Note: the PDK is modified. The flow below ran on ASAP7 with modified .lib files, in which the cells' delays, pin capacitances and power were randomly rescaled. The results are therefore not those of the original ASAP7. The other PDK files (.lef, .gds, wire RC) are unchanged.

--- config.mk ---
export PLATFORM = asap7
export DESIGN_NAME = uc_multicycle
export DESIGN_NICKNAME = d
export VERILOG_FILES = /design/src/rtl/uc_pkg.sv /design/src/rtl/uc_decode.sv /design/src/rtl/uc_multicycle.sv
export SDC_FILE = /design/constraint.sdc
export NUM_CORES = 1
export LEC_CHECK = 0
export ABC_AREA = 1
export CORE_MARGIN = 1.2
export CORE_UTILIZATION = 51
export CORNER = TC
export CTS_BUF_LIST = BUFx8_ASAP7_75t_R
export DETAILED_ROUTE_END_ITERATION = 6
export DONT_BUFFER_PORTS = 1
export PLACE_DENSITY = 0.69
export SYNTH_ARGS = -nofsm -noshare
export SYNTH_HDL_FRONTEND = slang
export SYNTH_SLANG_ARGS = --single-unit
export TC_NLDM_LIB_FILES = /design/modified/asap7sc7p5t_AO_RVT_TT_nldm_211120.lib /design/modified/asap7sc7p5t_INVBUF_RVT_TT_nldm_220122.lib /design/modified/asap7sc7p5t_OA_RVT_TT_nldm_211120.lib /design/modified/asap7sc7p5t_SIMPLE_RVT_TT_nldm_211120.lib /design/modified/asap7sc7p5t_SEQ_RVT_TT_nldm_220123.lib
--- constraint.sdc ---
# times in ps, capacitances in fF
create_clock -name clk -period 610 [get_ports clk]
set_clock_uncertainty 5 [all_clocks]
set_input_delay 61 -clock clk [delete_from_list [all_inputs] [get_ports clk]]
set_output_delay 61 -clock clk [all_outputs]
set_load 1 [all_outputs]
--- src/rtl/uc_pkg.sv ---
// Shared definitions for the multi-cycle control unit: opcode map, ALUOp codes,
// FSM state encodings, per-opcode class helpers and the bundled control records.
package uc_pkg;

  // Opcode map (6-bit field); values 29..63 are illegal
  localparam logic [5:0] OP_ADD   = 6'd0;
  localparam logic [5:0] OP_SUB   = 6'd1;
  localparam logic [5:0] OP_AND   = 6'd2;
  localparam logic [5:0] OP_OR    = 6'd3;
  localparam logic [5:0] OP_XOR   = 6'd4;
  localparam logic [5:0] OP_ADDI  = 6'd5;
  localparam logic [5:0] OP_SUBI  = 6'd6;
  localparam logic [5:0] OP_ANDI  = 6'd7;
  localparam logic [5:0] OP_ORI   = 6'd8;
  localparam logic [5:0] OP_XORI  = 6'd9;
  localparam logic [5:0] OP_NOT   = 6'd10;
  localparam logic [5:0] OP_SL    = 6'd11;
  localparam logic [5:0] OP_SR    = 6'd12;
  localparam logic [5:0] OP_SLT   = 6'd13;
  localparam logic [5:0] OP_MOVE  = 6'd14;
  localparam logic [5:0] OP_LOADI = 6'd15;
  localparam logic [5:0] OP_LOAD  = 6'd16;
  localparam logic [5:0] OP_STORE = 6'd17;
  localparam logic [5:0] OP_BEQ   = 6'd18;
  localparam logic [5:0] OP_BNE   = 6'd19;
  localparam logic [5:0] OP_J     = 6'd20;
  localparam logic [5:0] OP_JR    = 6'd21;
  localparam logic [5:0] OP_JAL   = 6'd22;
  localparam logic [5:0] OP_NOP   = 6'd23;
  localparam logic [5:0] OP_HLT   = 6'd24;
  localparam logic [5:0] OP_NAND  = 6'd25;
  localparam logic [5:0] OP_XNOR  = 6'd26;
  localparam logic [5:0] OP_IN    = 6'd27;
  localparam logic [5:0] OP_OUT   = 6'd28;
  localparam int         OP_COUNT = 29;

  // ALUOp codes; ALU_NOP marks instructions that do not use the ALU
  localparam logic [3:0] ALU_ADD  = 4'b0000;
  localparam logic [3:0] ALU_SUB  = 4'b0001;
  localparam logic [3:0] ALU_AND  = 4'b0010;
  localparam logic [3:0] ALU_OR   = 4'b0011;
  localparam logic [3:0] ALU_XOR  = 4'b0100;
  localparam logic [3:0] ALU_NOT  = 4'b0101;
  localparam logic [3:0] ALU_SL   = 4'b0110;
  localparam logic [3:0] ALU_SR   = 4'b0111;
  localparam logic [3:0] ALU_SLT  = 4'b1000;
  localparam logic [3:0] ALU_NAND = 4'b1001;
  localparam logic [3:0] ALU_XNOR = 4'b1010;
  localparam logic [3:0] ALU_PASS = 4'b1011;
  localparam logic [3:0] ALU_NOP  = 4'b1111;

  typedef enum logic [2:0] {
    IDLE    = 3'd0,
    FETCH   = 3'd1,
    DECODE  = 3'd2,
    EXEC    = 3'd3,
    MEM     = 3'd4,
    IO_WAIT = 3'd5,
    WB      = 3'd6,
    HALT    = 3'd7
  } state_t;

  // Static decode of one opcode, before per-state gating
  typedef struct packed {
    logic       reg_dest;
    logic       alu_src;
    logic       slt;
    logic       mem_to_reg;
    logic       io_to_reg;
    logic       jal;
    logic       branch;
    logic       jump;
    logic       jump_r;
    logic       mem_read;
    logic       mem_write;
    logic       reg_write;
    logic       is_mem;
    logic       is_in;
    logic       is_out;
    logic       is_hlt;
    logic       illegal;
    logic [1:0] op_io;
    logic [3:0] alu_op;
  } dec_t;

  // Registered single-bit outputs plus OpIO
  typedef struct packed {
    logic       ir_write;
    logic       pc_write;
    logic       reg_write;
    logic       mem_write;
    logic       mem_read;
    logic       reg_dest;
    logic       io_to_reg;
    logic       alu_src;
    logic       slt;
    logic       mem_to_reg;
    logic       branch;
    logic       jump;
    logic       jump_r;
    logic       jal;
    logic       hlt;
    logic       in_req;
    logic [1:0] op_io;
  } ctrl_t;

  // Opcodes whose WB stage writes the register file
  function automatic logic writes_reg(input logic [5:0] op);
    case (op)
      OP_ADD, OP_SUB, OP_AND, OP_OR, OP_XOR, OP_NAND, OP_XNOR,
      OP_ADDI, OP_SUBI, OP_ANDI, OP_ORI, OP_XORI,
      OP_LOAD, OP_LOADI, OP_MOVE, OP_NOT, OP_SR, OP_SL, OP_SLT, OP_JAL:
        writes_reg = 1'b1;
      default:
        writes_reg = 1'b0;
    endcase
  endfunction

  // Opcodes that go from EXEC into the MEM stage
  function automatic logic uses_mem(input logic [5:0] op);
    case (op)
      OP_LOAD, OP_STORE: uses_mem = 1'b1;
      default:           uses_mem = 1'b0;
    endcase
  endfunction

endpackage

--- src/rtl/uc_decode.sv ---
// Combinational opcode decoder: maps an opcode to its static control fields and
// class bits. Illegal opcodes decode to an all-zero record with ALUOp = no-op.
module uc_decode
  import uc_pkg::*;
#(
  parameter int OP_W = 6
) (
  input  logic [OP_W-1:0] op,
  output dec_t            dec
);

  logic [5:0] op6_s;

  // Decode the opcode; any value at or above OP_COUNT (including upper bits) is illegal
  always_comb begin
    dec         = {$bits(dec_t){1'b0}};
    dec.alu_op  = ALU_NOP;
    op6_s       = op[5:0];
    dec.illegal = (op >= OP_W'(OP_COUNT));
    if (!dec.illegal) begin
      dec.reg_write = writes_reg(op6_s);
      dec.is_mem    = uses_mem(op6_s);
      case (op6_s)
        OP_ADD:   begin dec.reg_dest = 1'b1; dec.alu_op = ALU_ADD;  end
        OP_SUB:   begin dec.reg_dest = 1'b1; dec.alu_op = ALU_SUB;  end
        OP_AND:   begin dec.reg_dest = 1'b1; dec.alu_op = ALU_AND;  end
        OP_OR:    begin dec.reg_dest = 1'b1; dec.alu_op = ALU_OR;   end
        OP_XOR:   begin dec.reg_dest = 1'b1; dec.alu_op = ALU_XOR;  end
        OP_NAND:  begin dec.reg_dest = 1'b1; dec.alu_op = ALU_NAND; end
        OP_XNOR:  begin dec.reg_dest = 1'b1; dec.alu_op = ALU_XNOR; end
        OP_NOT:   begin dec.reg_dest = 1'b1; dec.alu_op = ALU_NOT;  end
        OP_SL:    begin dec.reg_dest = 1'b1; dec.alu_op = ALU_SL;   end
        OP_SR:    begin dec.reg_dest = 1'b1; dec.alu_op = ALU_SR;   end
        OP_MOVE:  begin dec.reg_dest = 1'b1; dec.alu_op = ALU_PASS; end
        OP_SLT:   begin dec.reg_dest = 1'b1; dec.slt = 1'b1; dec.alu_op = ALU_SLT; end
        OP_ADDI:  begin dec.alu_src = 1'b1; dec.alu_op = ALU_ADD;  end
        OP_SUBI:  begin dec.alu_src = 1'b1; dec.alu_op = ALU_SUB;  end
        OP_ANDI:  begin dec.alu_src = 1'b1; dec.alu_op = ALU_AND;  end
        OP_ORI:   begin dec.alu_src = 1'b1; dec.alu_op = ALU_OR;   end
        OP_XORI:  begin dec.alu_src = 1'b1; dec.alu_op = ALU_XOR;  end
        OP_LOADI: begin dec.alu_src = 1'b1; dec.alu_op = ALU_PASS; end
        OP_LOAD: begin
          dec.alu_src    = 1'b1;
          dec.mem_to_reg = 1'b1;
          dec.mem_read   = 1'b1;
          dec.alu_op     = ALU_ADD;
        end
        OP_STORE: begin
          dec.alu_src   = 1'b1;
          dec.mem_write = 1'b1;
          dec.alu_op    = ALU_ADD;
        end
        OP_BEQ, OP_BNE: begin dec.branch = 1'b1; dec.alu_op = ALU_SUB; end
        OP_J:    dec.jump   = 1'b1;
        OP_JR:   dec.jump_r = 1'b1;
        OP_JAL:  begin dec.jump = 1'b1; dec.jal = 1'b1; end
        OP_HLT:  dec.is_hlt = 1'b1;
        OP_IN: begin
          dec.is_in     = 1'b1;
          dec.io_to_reg = 1'b1;
          dec.mem_write = 1'b1;
          dec.op_io     = 2'b01;
        end
        OP_OUT: begin
          dec.is_out = 1'b1;
          dec.op_io  = 2'b10;
        end
        default: dec.alu_op = ALU_NOP;
      endcase
    end else begin
      dec.alu_op = ALU_NOP;
    end
  end

endmodule

--- src/rtl/uc_multicycle.sv ---
// Multi-cycle control unit: FETCH/DECODE/EXEC/MEM/WB sequencing with a
// variable-latency MEM stage, an IN handshake (IO_WAIT) and a resumable HALT.
// All outputs are registered and reflect the state currently held.
// Optional build macro UC_ILLEGAL_TRAP_EN: illegal opcodes trap into HALT and
// set the sticky illegal_op output; otherwise they execute as NOP.
module uc_multicycle
  import uc_pkg::*;
#(
  parameter int OP_W    = 6,
  parameter int ALUOP_W = 4,
  parameter int MEM_LAT = 1
) (
  input  logic               clk,
  input  logic               rst,
  input  logic [OP_W-1:0]    opCode,
  input  logic               in_valid,
  input  logic               resume,
  output logic               IRWrite,
  output logic               PCWrite,
  output logic               RegWrite,
  output logic               MemWrite,
  output logic               MemRead,
  output logic               RegDest,
  output logic               IOToReg,
  output logic               ALUSrc,
  output logic               SLT,
  output logic               MemtoReg,
  output logic               Branch,
  output logic               Jump,
  output logic               JumpR,
  output logic               Jal,
  output logic               Hlt,
  output logic [1:0]         OpIO,
  output logic [ALUOP_W-1:0] ALUOp,
  output logic               in_req,
  output logic [2:0]         state_dbg
`ifdef UC_ILLEGAL_TRAP_EN
  ,
  output logic               illegal_op
`endif
);

`ifdef UC_ILLEGAL_TRAP_EN
  localparam bit TRAP_ON = 1'b1;
`else
  localparam bit TRAP_ON = 1'b0;
`endif

  localparam int             CNT_W    = $clog2(MEM_LAT + 1);
  localparam logic [CNT_W-1:0] CNT_LAST = CNT_W'(MEM_LAT - 1);

  state_t               state_r, nxt_state_s;
  logic [OP_W-1:0]      op_q_r, dec_op_s;
  logic [CNT_W-1:0]     cnt_r, cnt_nxt_s;
  dec_t                 dec_s;
  ctrl_t                ctrl_r, ctrl_nxt_s;
  logic [ALUOP_W-1:0]   alu_r, alu_nxt_s;
  logic                 static_en_s;
`ifdef UC_ILLEGAL_TRAP_EN
  logic                 illegal_r;
`endif

  // While in DECODE the opcode being latched is decoded directly so the
  // registered outputs of the following state are correct on entry.
  assign dec_op_s = (state_r == DECODE) ? opCode : op_q_r;

  uc_decode #(.OP_W(OP_W)) u_decode (
    .op  (dec_op_s),
    .dec (dec_s)
  );

  // Next-state and MEM wait-counter logic
  always_comb begin
    nxt_state_s = state_r;
    cnt_nxt_s   = {CNT_W{1'b0}};
    case (state_r)
      IDLE:   nxt_state_s = FETCH;
      FETCH:  nxt_state_s = DECODE;
      DECODE: begin
        if (dec_s.is_hlt) begin
          nxt_state_s = HALT;
        end else if (dec_s.illegal) begin
          nxt_state_s = TRAP_ON ? HALT : EXEC;
        end else if (dec_s.is_in) begin
          nxt_state_s = IO_WAIT;
        end else begin
          nxt_state_s = EXEC;
        end
      end
      EXEC:   nxt_state_s = dec_s.is_mem ? MEM : WB;
      MEM: begin
        if (cnt_r == CNT_LAST) begin
          nxt_state_s = WB;
        end else begin
          nxt_state_s = MEM;
          cnt_nxt_s   = cnt_r + CNT_W'(1);
        end
      end
      IO_WAIT: nxt_state_s = in_valid ? MEM : IO_WAIT;
      WB:      nxt_state_s = FETCH;
      HALT:    nxt_state_s = resume ? WB : HALT;
      default: nxt_state_s = IDLE;
    endcase
  end

  // Output values for the state about to be entered
  always_comb begin
    ctrl_nxt_s  = {$bits(ctrl_t){1'b0}};
    alu_nxt_s   = {ALUOP_W{1'b0}};
    static_en_s = (nxt_state_s == EXEC) || (nxt_state_s == MEM) ||
                  (nxt_state_s == IO_WAIT) || (nxt_state_s == WB);
    if (static_en_s) begin
      ctrl_nxt_s.reg_dest   = dec_s.reg_dest;
      ctrl_nxt_s.io_to_reg  = dec_s.io_to_reg;
      ctrl_nxt_s.alu_src    = dec_s.alu_src;
      ctrl_nxt_s.slt        = dec_s.slt;
      ctrl_nxt_s.mem_to_reg = dec_s.mem_to_reg;
      ctrl_nxt_s.jal        = dec_s.jal;
      alu_nxt_s             = ALUOP_W'(dec_s.alu_op);
      // OUT is a one-cycle display strobe in EXEC only
      if (dec_s.is_out) begin
        ctrl_nxt_s.op_io = (nxt_state_s == EXEC) ? 2'b10 : 2'b00;
      end else begin
        ctrl_nxt_s.op_io = dec_s.op_io;
      end
    end else begin
      alu_nxt_s = {ALUOP_W{1'b0}};
    end
    case (nxt_state_s)
      FETCH:   ctrl_nxt_s.ir_write = 1'b1;
      MEM: begin
        ctrl_nxt_s.mem_read  = dec_s.mem_read;
        ctrl_nxt_s.mem_write = dec_s.mem_write;
      end
      IO_WAIT: ctrl_nxt_s.in_req = 1'b1;
      WB: begin
        ctrl_nxt_s.pc_write  = 1'b1;
        ctrl_nxt_s.reg_write = dec_s.reg_write;
        ctrl_nxt_s.branch    = dec_s.branch;
        ctrl_nxt_s.jump      = dec_s.jump;
        ctrl_nxt_s.jump_r    = dec_s.jump_r;
      end
      HALT:    ctrl_nxt_s.hlt = 1'b1;
      default: ctrl_nxt_s.hlt = 1'b0;
    endcase
  end

  // State, opcode latch, wait counter and registered outputs
  always_ff @(posedge clk) begin
    if (rst) begin
      state_r <= IDLE;
      op_q_r  <= {OP_W{1'b0}};
      cnt_r   <= {CNT_W{1'b0}};
      ctrl_r  <= {$bits(ctrl_t){1'b0}};
      alu_r   <= {ALUOP_W{1'b0}};
`ifdef UC_ILLEGAL_TRAP_EN
      illegal_r <= 1'b0;
`endif
    end else begin
      state_r <= nxt_state_s;
      cnt_r   <= cnt_nxt_s;
      ctrl_r  <= ctrl_nxt_s;
      alu_r   <= alu_nxt_s;
      if (state_r == DECODE) begin
        op_q_r <= opCode;
      end
`ifdef UC_ILLEGAL_TRAP_EN
      if ((state_r == DECODE) && dec_s.illegal) begin
        illegal_r <= 1'b1;
      end
`endif
    end
  end

  assign IRWrite   = ctrl_r.ir_write;
  assign PCWrite   = ctrl_r.pc_write;
  assign RegWrite  = ctrl_r.reg_write;
  assign MemWrite  = ctrl_r.mem_write;
  assign MemRead   = ctrl_r.mem_read;
  assign RegDest   = ctrl_r.reg_dest;
  assign IOToReg   = ctrl_r.io_to_reg;
  assign ALUSrc    = ctrl_r.alu_src;
  assign SLT       = ctrl_r.slt;
  assign MemtoReg  = ctrl_r.mem_to_reg;
  assign Branch    = ctrl_r.branch;
  assign Jump      = ctrl_r.jump;
  assign JumpR     = ctrl_r.jump_r;
  assign Jal       = ctrl_r.jal;
  assign Hlt       = ctrl_r.hlt;
  assign in_req    = ctrl_r.in_req;
  assign OpIO      = ctrl_r.op_io;
  assign ALUOp     = alu_r;
  assign state_dbg = state_r;
`ifdef UC_ILLEGAL_TRAP_EN
  assign illegal_op = illegal_r;
`endif

endmodule
--- asap7_excerpts/config.mk ---
# Some lines of asap7/config.mk
# A value set with ?= is a default, which the design's own settings replace.
export DONT_USE_CELLS          = *x1p*_ASAP7* *xp*_ASAP7*
export DONT_USE_CELLS          += SDF* ICG*
export PLACE_DENSITY ?= 0.60
export MIN_ROUTING_LAYER       ?= M2
export MIN_CLK_ROUTING_LAYER   ?= M4
export MAX_ROUTING_LAYER       ?= M7
--- asap7_excerpts/tech.lef ---
# Some lines of asap7/lef/asap7_tech_1x_201209.lef
LAYER M1
  TYPE ROUTING ;
  DIRECTION VERTICAL ;
  PITCH 0.036 ;
  WIDTH 0.018 ;
END M1
LAYER M2
  TYPE ROUTING ;
  DIRECTION HORIZONTAL ;
  WIDTH 0.018 ;
  PITCH 0.045 0.036 ;
END M2
LAYER M3
  TYPE ROUTING ;
  DIRECTION VERTICAL ;
  PITCH 0.036 ;
  WIDTH 0.018 ;
END M3
LAYER M4
  TYPE ROUTING ;
  DIRECTION HORIZONTAL ;
  PITCH 0.048 ;
  WIDTH 0.024 ;
END M4
LAYER M5
  TYPE ROUTING ;
  DIRECTION VERTICAL ;
  PITCH 0.048 ;
  WIDTH 0.024 ;
END M5
LAYER M6
  TYPE ROUTING ;
  DIRECTION HORIZONTAL ;
  PITCH 0.064 ;
  WIDTH 0.032 ;
END M6
LAYER M7
  TYPE ROUTING ;
  DIRECTION VERTICAL ;
  PITCH 0.064 ;
  WIDTH 0.032 ;
  TYPE ROUTING ;
  DIRECTION VERTICAL ;
END M7
# Some lines of asap7/lef/asap7sc7p5t_28_R_1x_220121a.lef
SITE asap7sc7p5t
  CLASS CORE ;
  SIZE 0.054 BY 0.270 ;
END asap7sc7p5t
--- asap7_excerpts/setRC.tcl ---
# Some lines of asap7/setRC.tcl
# Resistance in kohm and capacitance in fF, per um of wire. Final timing uses extracted values instead.
set_layer_rc -layer M2 -resistance 4.62311E-02 -capacitance 1.84542E-01
set_layer_rc -layer M3 -resistance 3.63251E-02 -capacitance 1.53955E-01
set_layer_rc -layer M4 -resistance 2.03083E-02 -capacitance 1.89434E-01
set_layer_rc -layer M5 -resistance 1.93005E-02 -capacitance 1.71593E-01
set_layer_rc -layer M6 -resistance 1.18619E-02 -capacitance 1.76146E-01
set_layer_rc -layer M7 -resistance 1.25311E-02 -capacitance 1.47030E-01
set_wire_rc -signal -resistance 3.23151E-02 -capacitance 1.73323E-01
set_wire_rc -clock -resistance 5.13971E-02 -capacitance 1.44549E-01
--- asap7_excerpts/modified/cells.lib ---
/* modified .lib: these are not the original PDK's values */
/* An excerpt, not the whole library; the values are the modified ones that the flow read. Cells:
   for some kinds of gate, the type with the most instances after synthesis (run 1). Some cells of
   the worst setup path after layout (run 1) are included. Some of that path's arcs have their delay
   table, with only the index points near the path's slews and loads. Of an arc's conditions, only
   those that set its delay on the path are kept. Further tables are examples, with their first few
   index points only. All files have the units and conditions of the first. Everything else is left
   out. */
/* /design/modified/asap7sc7p5t_AO_RVT_TT_nldm_211120.lib (modified) */
library (asap7sc7p5t_AO_RVT_TT_nldm_211120) {
  delay_model : table_lookup;
  capacitive_load_unit (1,ff);
  leakage_power_unit : "1pW";
  time_unit : "1ps";
  voltage_unit : "1V";
  nom_voltage : 0.7;
  lu_table_template (delay_template_7x7_x1) {
    variable_1 : input_net_transition;
    variable_2 : total_output_net_capacitance;
  }
  power_lut_template (power_template_7x7_x1) {
    variable_1 : input_transition_time;
    variable_2 : total_output_net_capacitance;
  }
  cell (AOI21x1_ASAP7_75t_R) {
    area : 0.11664;
    leakage_power () {
      value : 81.2538;
    }
    pin (Y) {
      direction : output;
      function : "(!A1 * !B) + (!A2 * !B)";
      internal_power () {
        related_pin : "B";
        when : "(!A1 * !A2)";
        rise_power (power_template_7x7_x1) {
          index_1 ("5, 10, 20");
          index_2 ("0.36, 0.72, 1.44");
          values ( \
            "0.309462, 0.314277, 0.320152", \
            "0.302453, 0.308442, 0.31386", \
            "0.302133, 0.302059, 0.303939" \
          );
        }
      }
    }
    pin (A1) {
      direction : input;
      capacitance : 0.890016;
      rise_capacitance : 0.879064;
      fall_capacitance : 0.890016;
    }
    pin (A2) {
      direction : input;
      capacitance : 0.770631;
      rise_capacitance : 0.770631;
      fall_capacitance : 0.769972;
    }
    pin (B) {
      direction : input;
      capacitance : 0.907496;
      rise_capacitance : 0.907496;
      fall_capacitance : 0.90592;
    }
  }
  cell (AOI22x1_ASAP7_75t_R) {
    area : 0.1458;
    pin (Y) {
      direction : output;
      function : "(!A1 * !B1) + (!A1 * !B2) + (!A2 * !B1) + (!A2 * !B2)";
      timing () {
        related_pin : "A1";
        timing_sense : negative_unate;
        timing_type : combinational;
        when : "(A2 * !B1 * B2)";
        cell_rise (delay_template_7x7_x1) {
          index_1 ("20, 40, 80");
          index_2 ("2.88, 5.76");
          values ( \
            "28.8661, 41.4895", \
            "36.4093, 49.2792", \
            "48.271, 63.986" \
          );
        }
      }
    }
    pin (A1) {
      direction : input;
      capacitance : 0.857;
      rise_capacitance : 0.857;
      fall_capacitance : 0.842952;
    }
    pin (A2) {
      direction : input;
      capacitance : 0.964376;
      rise_capacitance : 0.964328;
      fall_capacitance : 0.964376;
    }
    pin (B1) {
      direction : input;
      capacitance : 0.781964;
      rise_capacitance : 0.781964;
      fall_capacitance : 0.78121;
    }
    pin (B2) {
      direction : input;
      capacitance : 0.89708;
      rise_capacitance : 0.885872;
      fall_capacitance : 0.89708;
    }
  }
}
/* /design/modified/asap7sc7p5t_INVBUF_RVT_TT_nldm_220122.lib (modified) */
library (asap7sc7p5t_INVBUF_RVT_TT_nldm_211120) {
  lu_table_template (delay_template_7x7_x1) {
    variable_1 : input_net_transition;
    variable_2 : total_output_net_capacitance;
  }
  cell (BUFx2_ASAP7_75t_R) {
    area : 0.0729;
    leakage_power () {
      value : 50.4776;
    }
    pin (Y) {
      direction : output;
      function : "A";
      timing () {
        related_pin : "A";
        timing_sense : positive_unate;
        timing_type : combinational;
        cell_rise (delay_template_7x7_x1) {
          index_1 ("5, 10, 20");
          index_2 ("1.44, 2.88");
          values ( \
            "20.9097, 25.0035", \
            "23.1046, 27.1124", \
            "27.0934, 31.1283" \
          );
        }
      }
    }
    pin (A) {
      direction : input;
      capacitance : 0.502222;
      rise_capacitance : 0.502222;
      fall_capacitance : 0.502176;
    }
  }
  cell (INVx1_ASAP7_75t_R) {
    area : 0.04374;
    leakage_power () {
      value : 19.4403;
    }
    pin (Y) {
      direction : output;
      function : "!A";
    }
    pin (A) {
      direction : input;
      capacitance : 0.570334;
      rise_capacitance : 0.570334;
      fall_capacitance : 0.570075;
    }
  }
  cell (INVx4_ASAP7_75t_R) {
    area : 0.08748;
    pin (Y) {
      direction : output;
      function : "!A";
      timing () {
        related_pin : "A";
        timing_sense : negative_unate;
        timing_type : combinational;
        cell_rise (delay_template_7x7_x1) {
          index_1 ("40, 80");
          index_2 ("2.88, 5.76");
          values ( \
            "23.7929, 32.1283", \
            "32.0113, 43.4353" \
          );
        }
      }
    }
    pin (A) {
      direction : input;
      capacitance : 2.14953;
      rise_capacitance : 2.14921;
      fall_capacitance : 2.14953;
    }
  }
}
/* /design/modified/asap7sc7p5t_OA_RVT_TT_nldm_211120.lib (modified) */
library (asap7sc7p5t_OA_RVT_TT_nldm_211120) {
  lu_table_template (delay_template_7x7_x1) {
    variable_1 : input_net_transition;
    variable_2 : total_output_net_capacitance;
  }
  cell (OA21x2_ASAP7_75t_R) {
    area : 0.10206;
    leakage_power () {
      value : 128.032;
    }
    pin (Y) {
      direction : output;
      function : "(A1 * B) + (A2 * B)";
      timing () {
        related_pin : "A1";
        timing_sense : positive_unate;
        timing_type : combinational;
        cell_rise (delay_template_7x7_x1) {
          index_1 ("5, 10");
          index_2 ("1.44, 2.88, 5.76");
          values ( \
            "35.1283, 41.2702, 51.9305", \
            "37.6612, 43.7989, 54.446" \
          );
        }
      }
    }
    pin (A1) {
      direction : input;
      capacitance : 0.449294;
      rise_capacitance : 0.443187;
      fall_capacitance : 0.449294;
    }
    pin (A2) {
      direction : input;
      capacitance : 0.473762;
      rise_capacitance : 0.472978;
      fall_capacitance : 0.473762;
    }
    pin (B) {
      direction : input;
      capacitance : 0.46385;
      rise_capacitance : 0.46385;
      fall_capacitance : 0.45774;
    }
  }
}
/* /design/modified/asap7sc7p5t_SIMPLE_RVT_TT_nldm_211120.lib (modified) */
library (asap7sc7p5t_SIMPLE_RVT_TT_nldm_211120) {
  lu_table_template (delay_template_7x7_x1) {
    variable_1 : input_net_transition;
    variable_2 : total_output_net_capacitance;
  }
  power_lut_template (power_template_7x7_x1) {
    variable_1 : input_transition_time;
    variable_2 : total_output_net_capacitance;
  }
  cell (AND3x1_ASAP7_75t_R) {
    area : 0.08748;
    leakage_power () {
      value : 40.304;
    }
    pin (Y) {
      direction : output;
      function : "(A * B * C)";
      timing () {
        related_pin : "A";
        timing_sense : positive_unate;
        timing_type : combinational;
        cell_rise (delay_template_7x7_x1) {
          index_1 ("20, 40, 80");
          index_2 ("11.52, 23.04");
          values ( \
            "75.9136, 124.538", \
            "81.317, 129.956", \
            "89.0081, 137.685" \
          );
        }
      }
      internal_power () {
        related_pin : "C";
        rise_power (power_template_7x7_x1) {
          index_1 ("5, 10, 20");
          index_2 ("0.72, 1.44, 2.88");
          values ( \
            "0.116341, 0.121416, 0.126871", \
            "0.112515, 0.117358, 0.122845", \
            "0.106875, 0.111269, 0.113995" \
          );
        }
      }
    }
    pin (A) {
      direction : input;
      capacitance : 0.471804;
      rise_capacitance : 0.471282;
      fall_capacitance : 0.471804;
    }
    pin (B) {
      direction : input;
      capacitance : 0.442412;
      rise_capacitance : 0.442412;
      fall_capacitance : 0.432881;
    }
    pin (C) {
      direction : input;
      capacitance : 0.441832;
      rise_capacitance : 0.441832;
      fall_capacitance : 0.431422;
    }
  }
  cell (NAND2x1_ASAP7_75t_R) {
    area : 0.08748;
    leakage_power () {
      value : 53.8289;
    }
    pin (Y) {
      direction : output;
      function : "(!A) + (!B)";
      timing () {
        related_pin : "B";
        timing_sense : negative_unate;
        timing_type : combinational;
        cell_fall (delay_template_7x7_x1) {
          index_1 ("80, 160");
          index_2 ("1.44, 2.88, 5.76");
          values ( \
            "31.6541, 44.4302, 63.7156", \
            "39.3985, 56.9285, 83.3358" \
          );
        }
      }
    }
    pin (A) {
      direction : input;
      capacitance : 0.772343;
      rise_capacitance : 0.772343;
      fall_capacitance : 0.744097;
    }
    pin (B) {
      direction : input;
      capacitance : 0.772458;
      rise_capacitance : 0.771298;
      fall_capacitance : 0.772458;
    }
  }
  cell (NOR2x1_ASAP7_75t_R) {
    area : 0.08748;
    pin (Y) {
      direction : output;
      function : "(!A * !B)";
      timing () {
        related_pin : "B";
        timing_sense : negative_unate;
        timing_type : combinational;
        cell_fall (delay_template_7x7_x1) {
          index_1 ("40, 80");
          index_2 ("0.72, 1.44");
          values ( \
            "23.8341, 30.5361", \
            "31.4939, 40.4984" \
          );
        }
      }
    }
    pin (A) {
      direction : input;
      capacitance : 0.781061;
      rise_capacitance : 0.75172;
      fall_capacitance : 0.781061;
    }
    pin (B) {
      direction : input;
      capacitance : 0.7934;
      rise_capacitance : 0.7934;
      fall_capacitance : 0.791474;
    }
  }
  cell (NOR2x2_ASAP7_75t_R) {
    area : 0.1458;
    leakage_power () {
      value : 73.8567;
    }
    pin (Y) {
      direction : output;
      function : "(!A * !B)";
      timing () {
        related_pin : "B";
        timing_sense : negative_unate;
        timing_type : combinational;
        cell_rise (delay_template_7x7_x1) {
          index_1 ("40, 80");
          index_2 ("1.44, 2.88");
          values ( \
            "24.6834, 31.9733", \
            "31.3738, 41.389" \
          );
        }
      }
    }
    pin (A) {
      direction : input;
      capacitance : 1.50602;
      rise_capacitance : 1.45286;
      fall_capacitance : 1.50602;
    }
    pin (B) {
      direction : input;
      capacitance : 1.59965;
      rise_capacitance : 1.59965;
      fall_capacitance : 1.59395;
    }
  }
  cell (OR3x1_ASAP7_75t_R) {
    area : 0.08748;
    leakage_power () {
      value : 37.5389;
    }
    pin (Y) {
      direction : output;
      function : "(A) + (B) + (C)";
      timing () {
        related_pin : "A";
        timing_sense : positive_unate;
        timing_type : combinational;
        cell_rise (delay_template_7x7_x1) {
          index_1 ("5, 10, 20");
          index_2 ("0.72, 1.44");
          values ( \
            "22.3519, 27.4932", \
            "25.1671, 30.2986", \
            "29.9971, 35.1411" \
          );
        }
      }
    }
    pin (A) {
      direction : input;
      capacitance : 0.502783;
      rise_capacitance : 0.502783;
      fall_capacitance : 0.501;
    }
    pin (B) {
      direction : input;
      capacitance : 0.470103;
      rise_capacitance : 0.460482;
      fall_capacitance : 0.470103;
    }
    pin (C) {
      direction : input;
      capacitance : 0.470346;
      rise_capacitance : 0.459827;
      fall_capacitance : 0.470346;
    }
  }
  cell (TIELOx1_ASAP7_75t_R) {
    area : 0.04374;
    leakage_power () {
      value : 1.20858;
    }
    pin (L) {
      direction : output;
      function : "0";
    }
  }
  cell (XOR2x2_ASAP7_75t_R) {
    area : 0.16038;
    leakage_power () {
      value : 169.899;
    }
    pin (Y) {
      direction : output;
      function : "(A * !B) + (!A * B)";
      timing () {
        related_pin : "A";
        timing_sense : positive_unate;
        timing_type : combinational;
        when : "!B";
        cell_rise (delay_template_7x7_x1) {
          index_1 ("5, 10, 20");
          index_2 ("1.44, 2.88");
          values ( \
            "25.0851, 29.3394", \
            "26.3987, 30.6501", \
            "28.8345, 33.0661" \
          );
        }
      }
    }
    pin (A) {
      direction : input;
      capacitance : 0.930045;
      rise_capacitance : 0.847538;
      fall_capacitance : 0.930045;
    }
    pin (B) {
      direction : input;
      capacitance : 0.981751;
      rise_capacitance : 0.981751;
      fall_capacitance : 0.97398;
    }
  }
}
/* /design/modified/asap7sc7p5t_SEQ_RVT_TT_nldm_220123.lib (modified) */
library (asap7sc7p5t_SEQ_RVT_TT_nldm_220123) {
  lu_table_template (delay_template_7x7) {
    variable_1 : input_net_transition;
    variable_2 : total_output_net_capacitance;
  }
  power_lut_template (passive_power_template_7x1) {
    variable_1 : input_transition_time;
  }
  cell (DFFHQNx1_ASAP7_75t_R) {
    area : 0.2916;
    leakage_power () {
      value : 119.463;
    }
    pin (QN) {
      direction : output;
      function : "IQN";
      timing () {
        related_pin : "CLK";
        timing_sense : non_unate;
        timing_type : rising_edge;
        cell_fall (delay_template_7x7) {
          index_1 ("10, 20, 40");
          index_2 ("2.88, 5.76, 11.52");
          values ( \
            "72.8197, 87.7318, 112.484", \
            "76.7452, 91.6609, 116.421", \
            "83.4985, 98.4168, 123.196" \
          );
        }
      }
    }
    pin (CLK) {
      direction : input;
      capacitance : 0.474736;
      rise_capacitance : 0.474467;
      fall_capacitance : 0.474736;
      internal_power () {
        when : "(!D * !QN)";
        fall_power (passive_power_template_7x1) {
          index_1 ("5, 10, 20");
          values ( \
            "0.665651, 0.66167, 0.654827" \
          );
        }
      }
    }
    pin (D) {
      direction : input;
      capacitance : 0.558822;
      rise_capacitance : 0.558822;
      fall_capacitance : 0.555706;
    }
    ff (IQN,IQNN) {
      clocked_on : "CLK";
      next_state : "!D";
    }
  }
}
The following results are with the modified .lib, not the original.
== Cells and area after synthesis (run 1), for the excerpt's cell types ==
Instances and area
  INVx1: number 49, total area 2.143 µm²
  DFFHQNx1: number 32, total area 9.331 µm²
  AND3x1: number 32, total area 2.799 µm²
  AOI21x1: number 24, total area 2.799 µm²
  NAND2x1: number 23, total area 2.012 µm²
  AOI22x1: number 15, total area 2.187 µm²
  NOR2x2: number 6, total area 0.875 µm²
  BUFx2: number 5, total area 0.364 µm²
  OA21x2: number 4, total area 0.408 µm²
  OR3x1: number 4, total area 0.350 µm²
  NOR2x1: number 3, total area 0.262 µm²
  INVx4: number 2, total area 0.175 µm²
  XOR2x2: number 1, total area 0.160 µm²
  TIELOx1: number 1, total area 0.044 µm²
  types not in the excerpt (13): number 49, total area 6.678 µm²
  all cells: number 250, total area 30.589 µm²

== Worst setup path after layout (run 1), arc by arc ==
With extracted wires. A load is pins plus wire; the timer also models wire resistance, so a delay can differ from the table's value at that load.
Launch
  kind: flip-flop to flip-flop
  clock arrival at the launching flip-flop: 57.8 ps
Arc by arc
  DFFHQNx1: arc CLK->QN, edges rise->fall, input wire delay 0.0 ps, slew at the input 18.0 ps, fanout 5, load 5.37 fF, arc delay 88.7 ps, arrival at the output 146.5 ps
  INVx4: arc A->Y, edges fall->rise, input wire delay 0.3 ps, slew at the input 63.0 ps, fanout 2, load 1.18 fF, arc delay 22.5 ps, arrival at the output 169.3 ps
  AND3x1: arc A->Y, edges rise->rise, input wire delay 0.1 ps, slew at the input 25.4 ps, fanout 16, load 14.52 fF, arc delay 88.7 ps, arrival at the output 258.1 ps
  NAND2x1: arc B->Y, edges rise->fall, input wire delay 1.4 ps, slew at the input 148.0 ps, fanout 4, load 3.18 fF, arc delay 57.6 ps, arrival at the output 317.1 ps
  AOI22x1: arc A1->Y, edges fall->rise, input wire delay 0.1 ps, slew at the input 75.0 ps, fanout 7, load 5.27 fF, arc delay 59.2 ps, arrival at the output 376.5 ps
  NOR2x1: arc B->Y, edges rise->fall, input wire delay 0.2 ps, slew at the input 76.2 ps, fanout 1, load 0.93 fF, arc delay 33.4 ps, arrival at the output 410.0 ps
  AOI21x1: arc A1->Y, edges fall->rise, input wire delay 0.1 ps, slew at the input 41.1 ps, fanout 1, load 1.63 fF, arc delay 24.2 ps, arrival at the output 434.3 ps
  NOR2x2: arc B->Y, edges rise->fall, input wire delay 0.1 ps, slew at the input 29.4 ps, fanout 6, load 4.05 fF, arc delay 30.2 ps, arrival at the output 464.7 ps
  AOI21x1: arc A1->Y, edges fall->rise, input wire delay 0.6 ps, slew at the input 39.9 ps, fanout 5, load 5.15 fF, arc delay 41.0 ps, arrival at the output 506.3 ps
  NAND2x2: arc B->Y, edges rise->fall, input wire delay 0.4 ps, slew at the input 62.2 ps, fanout 4, load 6.96 fF, arc delay 43.4 ps, arrival at the output 550.1 ps
  NOR2x2: arc B->Y, edges fall->rise, input wire delay 0.8 ps, slew at the input 55.4 ps, fanout 1, load 0.66 fF, arc delay 22.7 ps, arrival at the output 573.6 ps
End of the path
  arrival: 573.7 ps
  data required time: 645.2 ps
  slack: 71.5 ps

The following results are with the modified .lib, not the original.
==> flow_summary.ini, run 1 <==
[sta]
rsz0062_at_grt = false
final_hold_viol_count = 0
worstMarginPinSlew_ps = 148
final.min_clock_period_ps = 538
slew_headroom_pct = 53.7
period_share_pct = 88.3
setup_tns_ps = 0
slew_viol_final = 0
max_freq_mhz = 1860
setup_viol = 0

[clock_network]
clk_latency_ps = 58
cts_root_buf = BUFx8
cts_buffer_depth = 2
cts_max_level = 2
cts_sinks = 32
cts_tree = done
cts_made_buffers = 5
cts_setup_buffers = 0
clkSlewWorstSetupHoldPaths_ps = 18

[setup_path]
slowest_stage = AND3x1
cp-start-kind = flip-flop
crit_arrival_ps = 574
critPathCaptureType = flip-flop
critical_path_class = reg -> reg
crit_path_start = state_dbg[1]$_SDFF_PP0_
worstPathMaxFanout = 16
rr_startpoint = state_dbg[1]$_SDFF_PP0_
crit_buf_inv = 1
max_stage_delay_ps = 89
required_ps = 645
cp_cell_sequence = INVx4 > AND3x1 > NAND2x1 > AOI22x1 > NOR2x1 > AOI21x1 > NOR2x2 > AOI21x1 > NAND2x2 > NOR2x2
cp_top_family = simple AND/OR/NAND/NOR gates

[die]
initial_core_util_pct = 52.8
core_area_sq_um = 58.0
dieArea_sq_um = 103
die_height_um = 10.1
ios = 35
rows = 28
die_w_um = 10.1

[grt]
grt_pass1_wl_um = 856
overflow = 0
grt_usage_pct = 6.51
grt_max_degree = 20
grt_pass1_vias = 1859

[power_and_ir_drop]
p_leak_nw = 13.9
seqPwrFrac_pct = 29.3
swShare_pct = 40.8
p_clk_share_pct = 14.0
power_switching_uw = 147
intPower_uw = 212
combPwrFrac_pct = 56.7
p_per_area_mw_per_mm2 = 11000
ir_drop_uv = 2600

[synthesis]
synth_seq_area_share_pct = 30.5
syn_area_sq_um = 30.6
synth.distinct_cells = 27
synth_compound_area_share_pct = 27.3
synth_most_common_cell = INVx1
synth_seq_cells = 32
netlist_instances = 250
yosys.area_share.simple_pct = 30.3
synth_commonest_cells = 49 x INVx1, 32 x AND3x1, 32 x DFFHQNx1, 24 x AOI21x1, 23 x NAND2x1
syn_avg_cell_area_sq_um = 0.122
synth_top_area_share_pct = 30.5
synth_area_leaders = DFFHQNx1 31%, AND3x1 9.2%, AOI21x1 9.2%
synth_comb_area_leader = simple AND/OR/NAND/NOR gates
synthFlopType = DFFHQNx1
synth_xor_area_share_pct = 0.524
yosys.area.top_type = DFFHQNx1
synth_fp_nets = 260
yosys_warnings = 1
synthAdderAreaFrac_pct = 0
async_flop_share_pct = 0

[worst_hold_path]
hold_path_startpoint = rst
min-delay-path-class = in -> reg

[drt]
ant_nets = 0
drtPass1Iterations = 4
wl_m3_um = 238
wl_m4_um = 58
wire_per_inst_um = 1.65
m2_length_um = 192
drt_iter0_markers = 19
drc = 0
vias_per_cell = 6.42
drt_wl_total_um = 513
vias = 1989

[layout]
nFillCells = 295
diodes = 0
syn2layout_area_growth_pct = 6.96
final_nets = 263
layout-drive-gt1-share_pct = 24.0
fin_area_sq_um = 32.7
final_util_pct = 56.4

[placement]
dp_hpwl_um = 415
gp_congestion = 0.548
place_area_sq_um = 31.6
io_buffer_count = 0

[run]
drv_cap = 0

[status]
status = completed
path summary, 6_finish.rpt:
path                             end  slack, ps  cells after the start
min          state_dbg[0]$_SDFF_PP0_         20                      2
min reg2reg       IRWrite$_SDFF_PP0_         82                      1
max               RegDest$_SDFF_PP0_         72                     10
max reg2reg       RegDest$_SDFF_PP0_         72                     10
layout by cell type, fill, tap and decap left out, drive strengths merged, types with 3 or more instances in the layout:
| cell | count |
|---|---|
| AND2 | 20 |
| BUF | 10 |
| NOR2 | 9 |
| DFFHQN | 32 |
| OA21 | 4 |
| AND3 | 32 |
| AND4 | 3 |
| INV | 56 |
| OR3 | 4 |
| NAND2 | 26 |
| AO31 | 10 |
| AOI21 | 24 |
| AOI22 | 15 |
| NAND3 | 3 |
what timing repair did:
action,in CTS,in global routing
endpoints found under the hold margin,1,0
hold buffers,1,0
gates resized for setup,0,0
power groups by stage:
stage               Clock (mW)  Sequential (mW)  Combinational [mW]
floorplan                    0            0.107               0.191
global placement             0            0.108               0.203
detailed placement           0            0.108               0.204
CTS                     0.0509            0.105               0.204
global route            0.0528            0.106               0.215
finish                  0.0504            0.105               0.204
area by class of cell:
type,count,area [sq um],area share [%]
tie,1,0.0437,0.134
clock buffer,5,0.875,2.67
inverter,53,2.43,7.44
timing repair buffer,5,0.423,1.29
sequential,32,9.33,28.5
clock inverter,3,0.204,0.624
tap,56,1.63,4.99
multi-input combinational,155,17.8,54.3
metal layers:
| metal | global-route usage (%) | vias up | part of all wire, % |
|---|---|---|---|
| M1 | - | 822 | - |
| M2 | 14.3 | 1043 | 37 |
| M3 | 12.0 | 102 | 46 |
| M4 | 2.98 | 22 | 11 |
| M5 | 2.64 | 0 | 4.7 |
| M6 | 0 | 0 | 0 |
| M7 | 0 | - | 0 |
through the flow:
step | total power, mW | setup slack, ps | hold WS (ps) | instances
2_1_floorplan | 0.298 | 141 | 58.9 | 250
3_3_place_gp | 0.311 | 77.6 | 63.6 | 301
3_5_place_dp | 0.312 | 71.7 | 63.0 | 301
4_1_cts | 0.360 | 68.8 | 19.5 | 310
5_1_grt | 0.374 | 39.1 | 21.5 | 310
6_report | 0.359 | 71.5 | 20.2 | 310
registers in the layout (all words and copies together) (netlist names):
name	cells
cnt_r	1
RegWrite	1
IRWrite	1
MemRead	1
MemWrite	1
Jump	1
ALUOp	4
IOToReg	1
ALUSrc	1
OpIO	2
Hlt	1
SLT	1
op_q_r	6
JumpR	1
in_req	1
MemtoReg	1
Branch	1
PCWrite	1
RegDest	1
Jal	1
state_dbg	3
logic make-up after synthesis:
kind of cell	Yosys count
flops	32
simple gates	97
compound gates	57
other cells	1
buf+inv	62
xor+xnor	1
Power figures use the tool's default switching activity.
==> inputs of run 2 (changes only) <==
- ABC_AREA: 1 -> default
The following results are with the modified .lib, not the original.
==> run 2 against run 1 <==
Net effect:
- non-clock buffer count is 1 lower
- synthesized area down 6.2%
- power shrank 48%
- global-route usage increased by 0.29 points
- via count up 1.2%
- maximum frequency rose by 2.9%
- die area down 4.8%
- routed wire length grew 4.5%
- core utilization decreased by 0.67 points
- worst setup slack improved by 15 ps
- first-iteration DRC count rose by 120%
- critical path type unchanged
- largest cell class unchanged
- highest routed layer unchanged
==> flow_summary.ini, run 2 <==
[layout]
nFillCells = 291
regArea_sq_um = 9.33
final_nets = 238
layout-drive-gt1-share_pct = 24.9
multi_input_area_sq_um = 16.3
diodes = 0
largest_reg_flops = 6
syn2layout_area_growth_pct = 5.59
layout_commonest_cell = INVx1
regMostFlops = op_q_r
final_util_pct = 55.8
final_cell_mix = 34 x INVx1, 32 x DFFHQNx1, 20 x AND2x2

[die]
die_w_um = 9.90
ios = 35
rows = 27
initial_core_util_pct = 52.8
core_area_sq_um = 54.3
die_height_um = 9.90
dieArea_sq_um = 98.0

[clock_network]
cts_sinks = 32
cts_made_buffers = 5
cts_buffer_depth = 2
cts_tree = done
cts_max_level = 2
clkSlewWorstSetupHoldPaths_ps = 19
clk_latency_ps = 58
cts_root_buf = BUFx8

[setup_path]
cp_cell_sequence = INVx1 > OR3x2 > AOI21x1 > OR4x1 > AO221x1 > OA211x2
crit_buf_inv = 1
cp_top_family = compound AO/OA/AOI/OAI gates
crit_arrival_ps = 568
critPathCaptureType = flip-flop
reg2reg_slack_ps = 87
crit_path_start = state_dbg[2]$_SDFF_PP0_
critical_path_class = reg -> reg
slowest_stage = OR3x2
r2r_cells = 6
endpoint = RegDest$_SDFF_PP0_
max_stage_delay_ps = 96
worstPathMaxFanout = 16
cp-start-kind = flip-flop
timing.rr.end = RegDest$_SDFF_PP0_
rr_startpoint = state_dbg[2]$_SDFF_PP0_
required_ps = 655
cp.depth = 6

[synthesis]
syn_area_sq_um = 28.7
yosys.area.top_type = DFFHQNx1
synthAdderAreaFrac_pct = 0
yosys.area_share.simple_pct = 29.7
synth_xor_area_share_pct = 2.79
yosys_warnings = 1
netlist_instances = 232
async_flop_share_pct = 0
synth_most_common_cell = INVx1
synth_top_area_share_pct = 32.5
synth_seq_area_share_pct = 32.5
synthFlopType = DFFHQNx1
synth_fp_nets = 242
synth.distinct_cells = 32
synth_area_leaders = DFFHQNx1 33%, AND2x2 6.1%, AND4x1 5.3%
synth_comb_area_leader = simple AND/OR/NAND/NOR gates
syn_avg_cell_area_sq_um = 0.124
synth_commonest_cells = 34 x INVx1, 32 x DFFHQNx1, 20 x AND2x2, 17 x AO21x1, 15 x AND4x1
synth_compound_area_share_pct = 24.1
synth_seq_cells = 32

[sta]
timing.hold.ws_ps = 17.6
final_hold_viol_count = 0
max_freq_mhz = 1910
setup_tns_ps = 0
worstMarginPinSlew_ps = 182
period_share_pct = 85.8
rsz0062_at_grt = false
final.min_clock_period_ps = 523
slew_viol_final = 0
setup_ws_ps = 86.6
slew_headroom_pct = 43.2
setup_viol = 0

[power_and_ir_drop]
p_leak_nw = 13.1
p_total_uw = 185
ir_drop_uv = 1290
p_per_area_mw_per_mm2 = 6100

[status]
status = completed

[drt]
wl_m3_um = 231
drt_iter0_markers = 42
wire_per_inst_um = 1.89
vias = 2013
vias_per_cell = 7.11
m2_length_um = 230
drc = 0
drt_wl_total_um = 536
ant_nets = 0
drtPass1Iterations = 4
wl_m4_um = 59

[placement]
io_buffer_count = 0
dp_hpwl_um = 421
pre_cts_ws_ps = 93.2
gp_congestion = 0.509

[grt]
grt_pass1_vias = 1734
grt_max_degree = 22
grt_usage_pct = 6.80
overflow = 0
grt_pass1_wl_um = 864

[run]
drv_cap = 0

[worst_hold_path]
min-delay-path-class = in -> reg
## run 2: changes by cell type after synthesis, sizes merged, moves of 10 or more
cell / previous run / this run
AND4: 3 / 15
INV: 53 / 35
AND5: 0 / 10
NAND2: 26 / 10
AND3: 32 / 13
AOI22: 15 / 2
AO21: 1 / 17
AOI21: 24 / 9
## run 2: final cells by class
| class | instances | share of cell area, % |
|---|---|---|
| sequential | 32 | 30.8 |
| tie | 1 | 0.144 |
| multi-input combinational | 149 | 53.7 |
| inverter | 35 | 5.39 |
| clock inverter | 3 | 0.818 |
| clock buffer | 5 | 2.89 |
| tap | 54 | 5.20 |
| timing repair buffer | 4 | 1.11 |
## run 2: per-layer routing
| layer | part of all wire (%) | global-route usage (%) | vias up |
|---|---|---|---|
| M7 | 0 | 0 | - |
| M6 | 0 | 0 | 0 |
| M5 | 2.8 | 2.01 | 0 |
| M4 | 11 | 3.13 | 14 |
| M3 | 43 | 11.7 | 136 |
| M2 | 43 | 16.6 | 1048 |
| M1 | - | - | 815 |
## run 2: worst min path at each step
stage	slack (ps)	to	cells past startpoint	startpoint
4_1_cts	18	op_q_r[0]$_SDFF_PP0_	2	rst
3_3_place_gp	57	op_q_r[0]$_SDFF_PP0_	1	rst
2_1_floorplan	56	op_q_r[0]$_SDFF_PP0_	1	rst
3_5_place_dp	58	op_q_r[0]$_SDFF_PP0_	1	rst
6_report	18	op_q_r[0]$_SDFF_PP0_	2	rst
5_1_grt	16	op_q_r[0]$_SDFF_PP0_	2	rst
## run 2: power by group
part / total [mW] / leakage [nW] / internal (mW) / switching, mW
Combinational: 0.0531 / 8.92 / 0.0263 / 0.0267
Sequential: 0.0799 / 3.68 / 0.0776 / 0.00228
Clock: 0.0519 / 0.549 / 0.0276 / 0.0243
## run 2: cell families after synthesis
| logic type | after synthesis |
|---|---|
| buffers and inverters | 50 |
| AO/OA/AOI/OAI | 55 |
| flip-flops | 32 |
| other | 1 |
| AND/OR/NAND/NOR | 89 |
| XOR/XNOR | 5 |
## run 2: stage by stage
stage	area [sq um]	instances
after floorplan	28.7	232
after global placement	29.1	274
after detailed placement	29.1	274
after CTS	30.3	283
after global routing	30.3	283
final	30.3	283
## run 2: timing repair
action,4_1_cts,5_1_grt
hold buffers,1,0
endpoints found under the hold margin,2,0
setup buffers,0,0
resized for setup,0,0
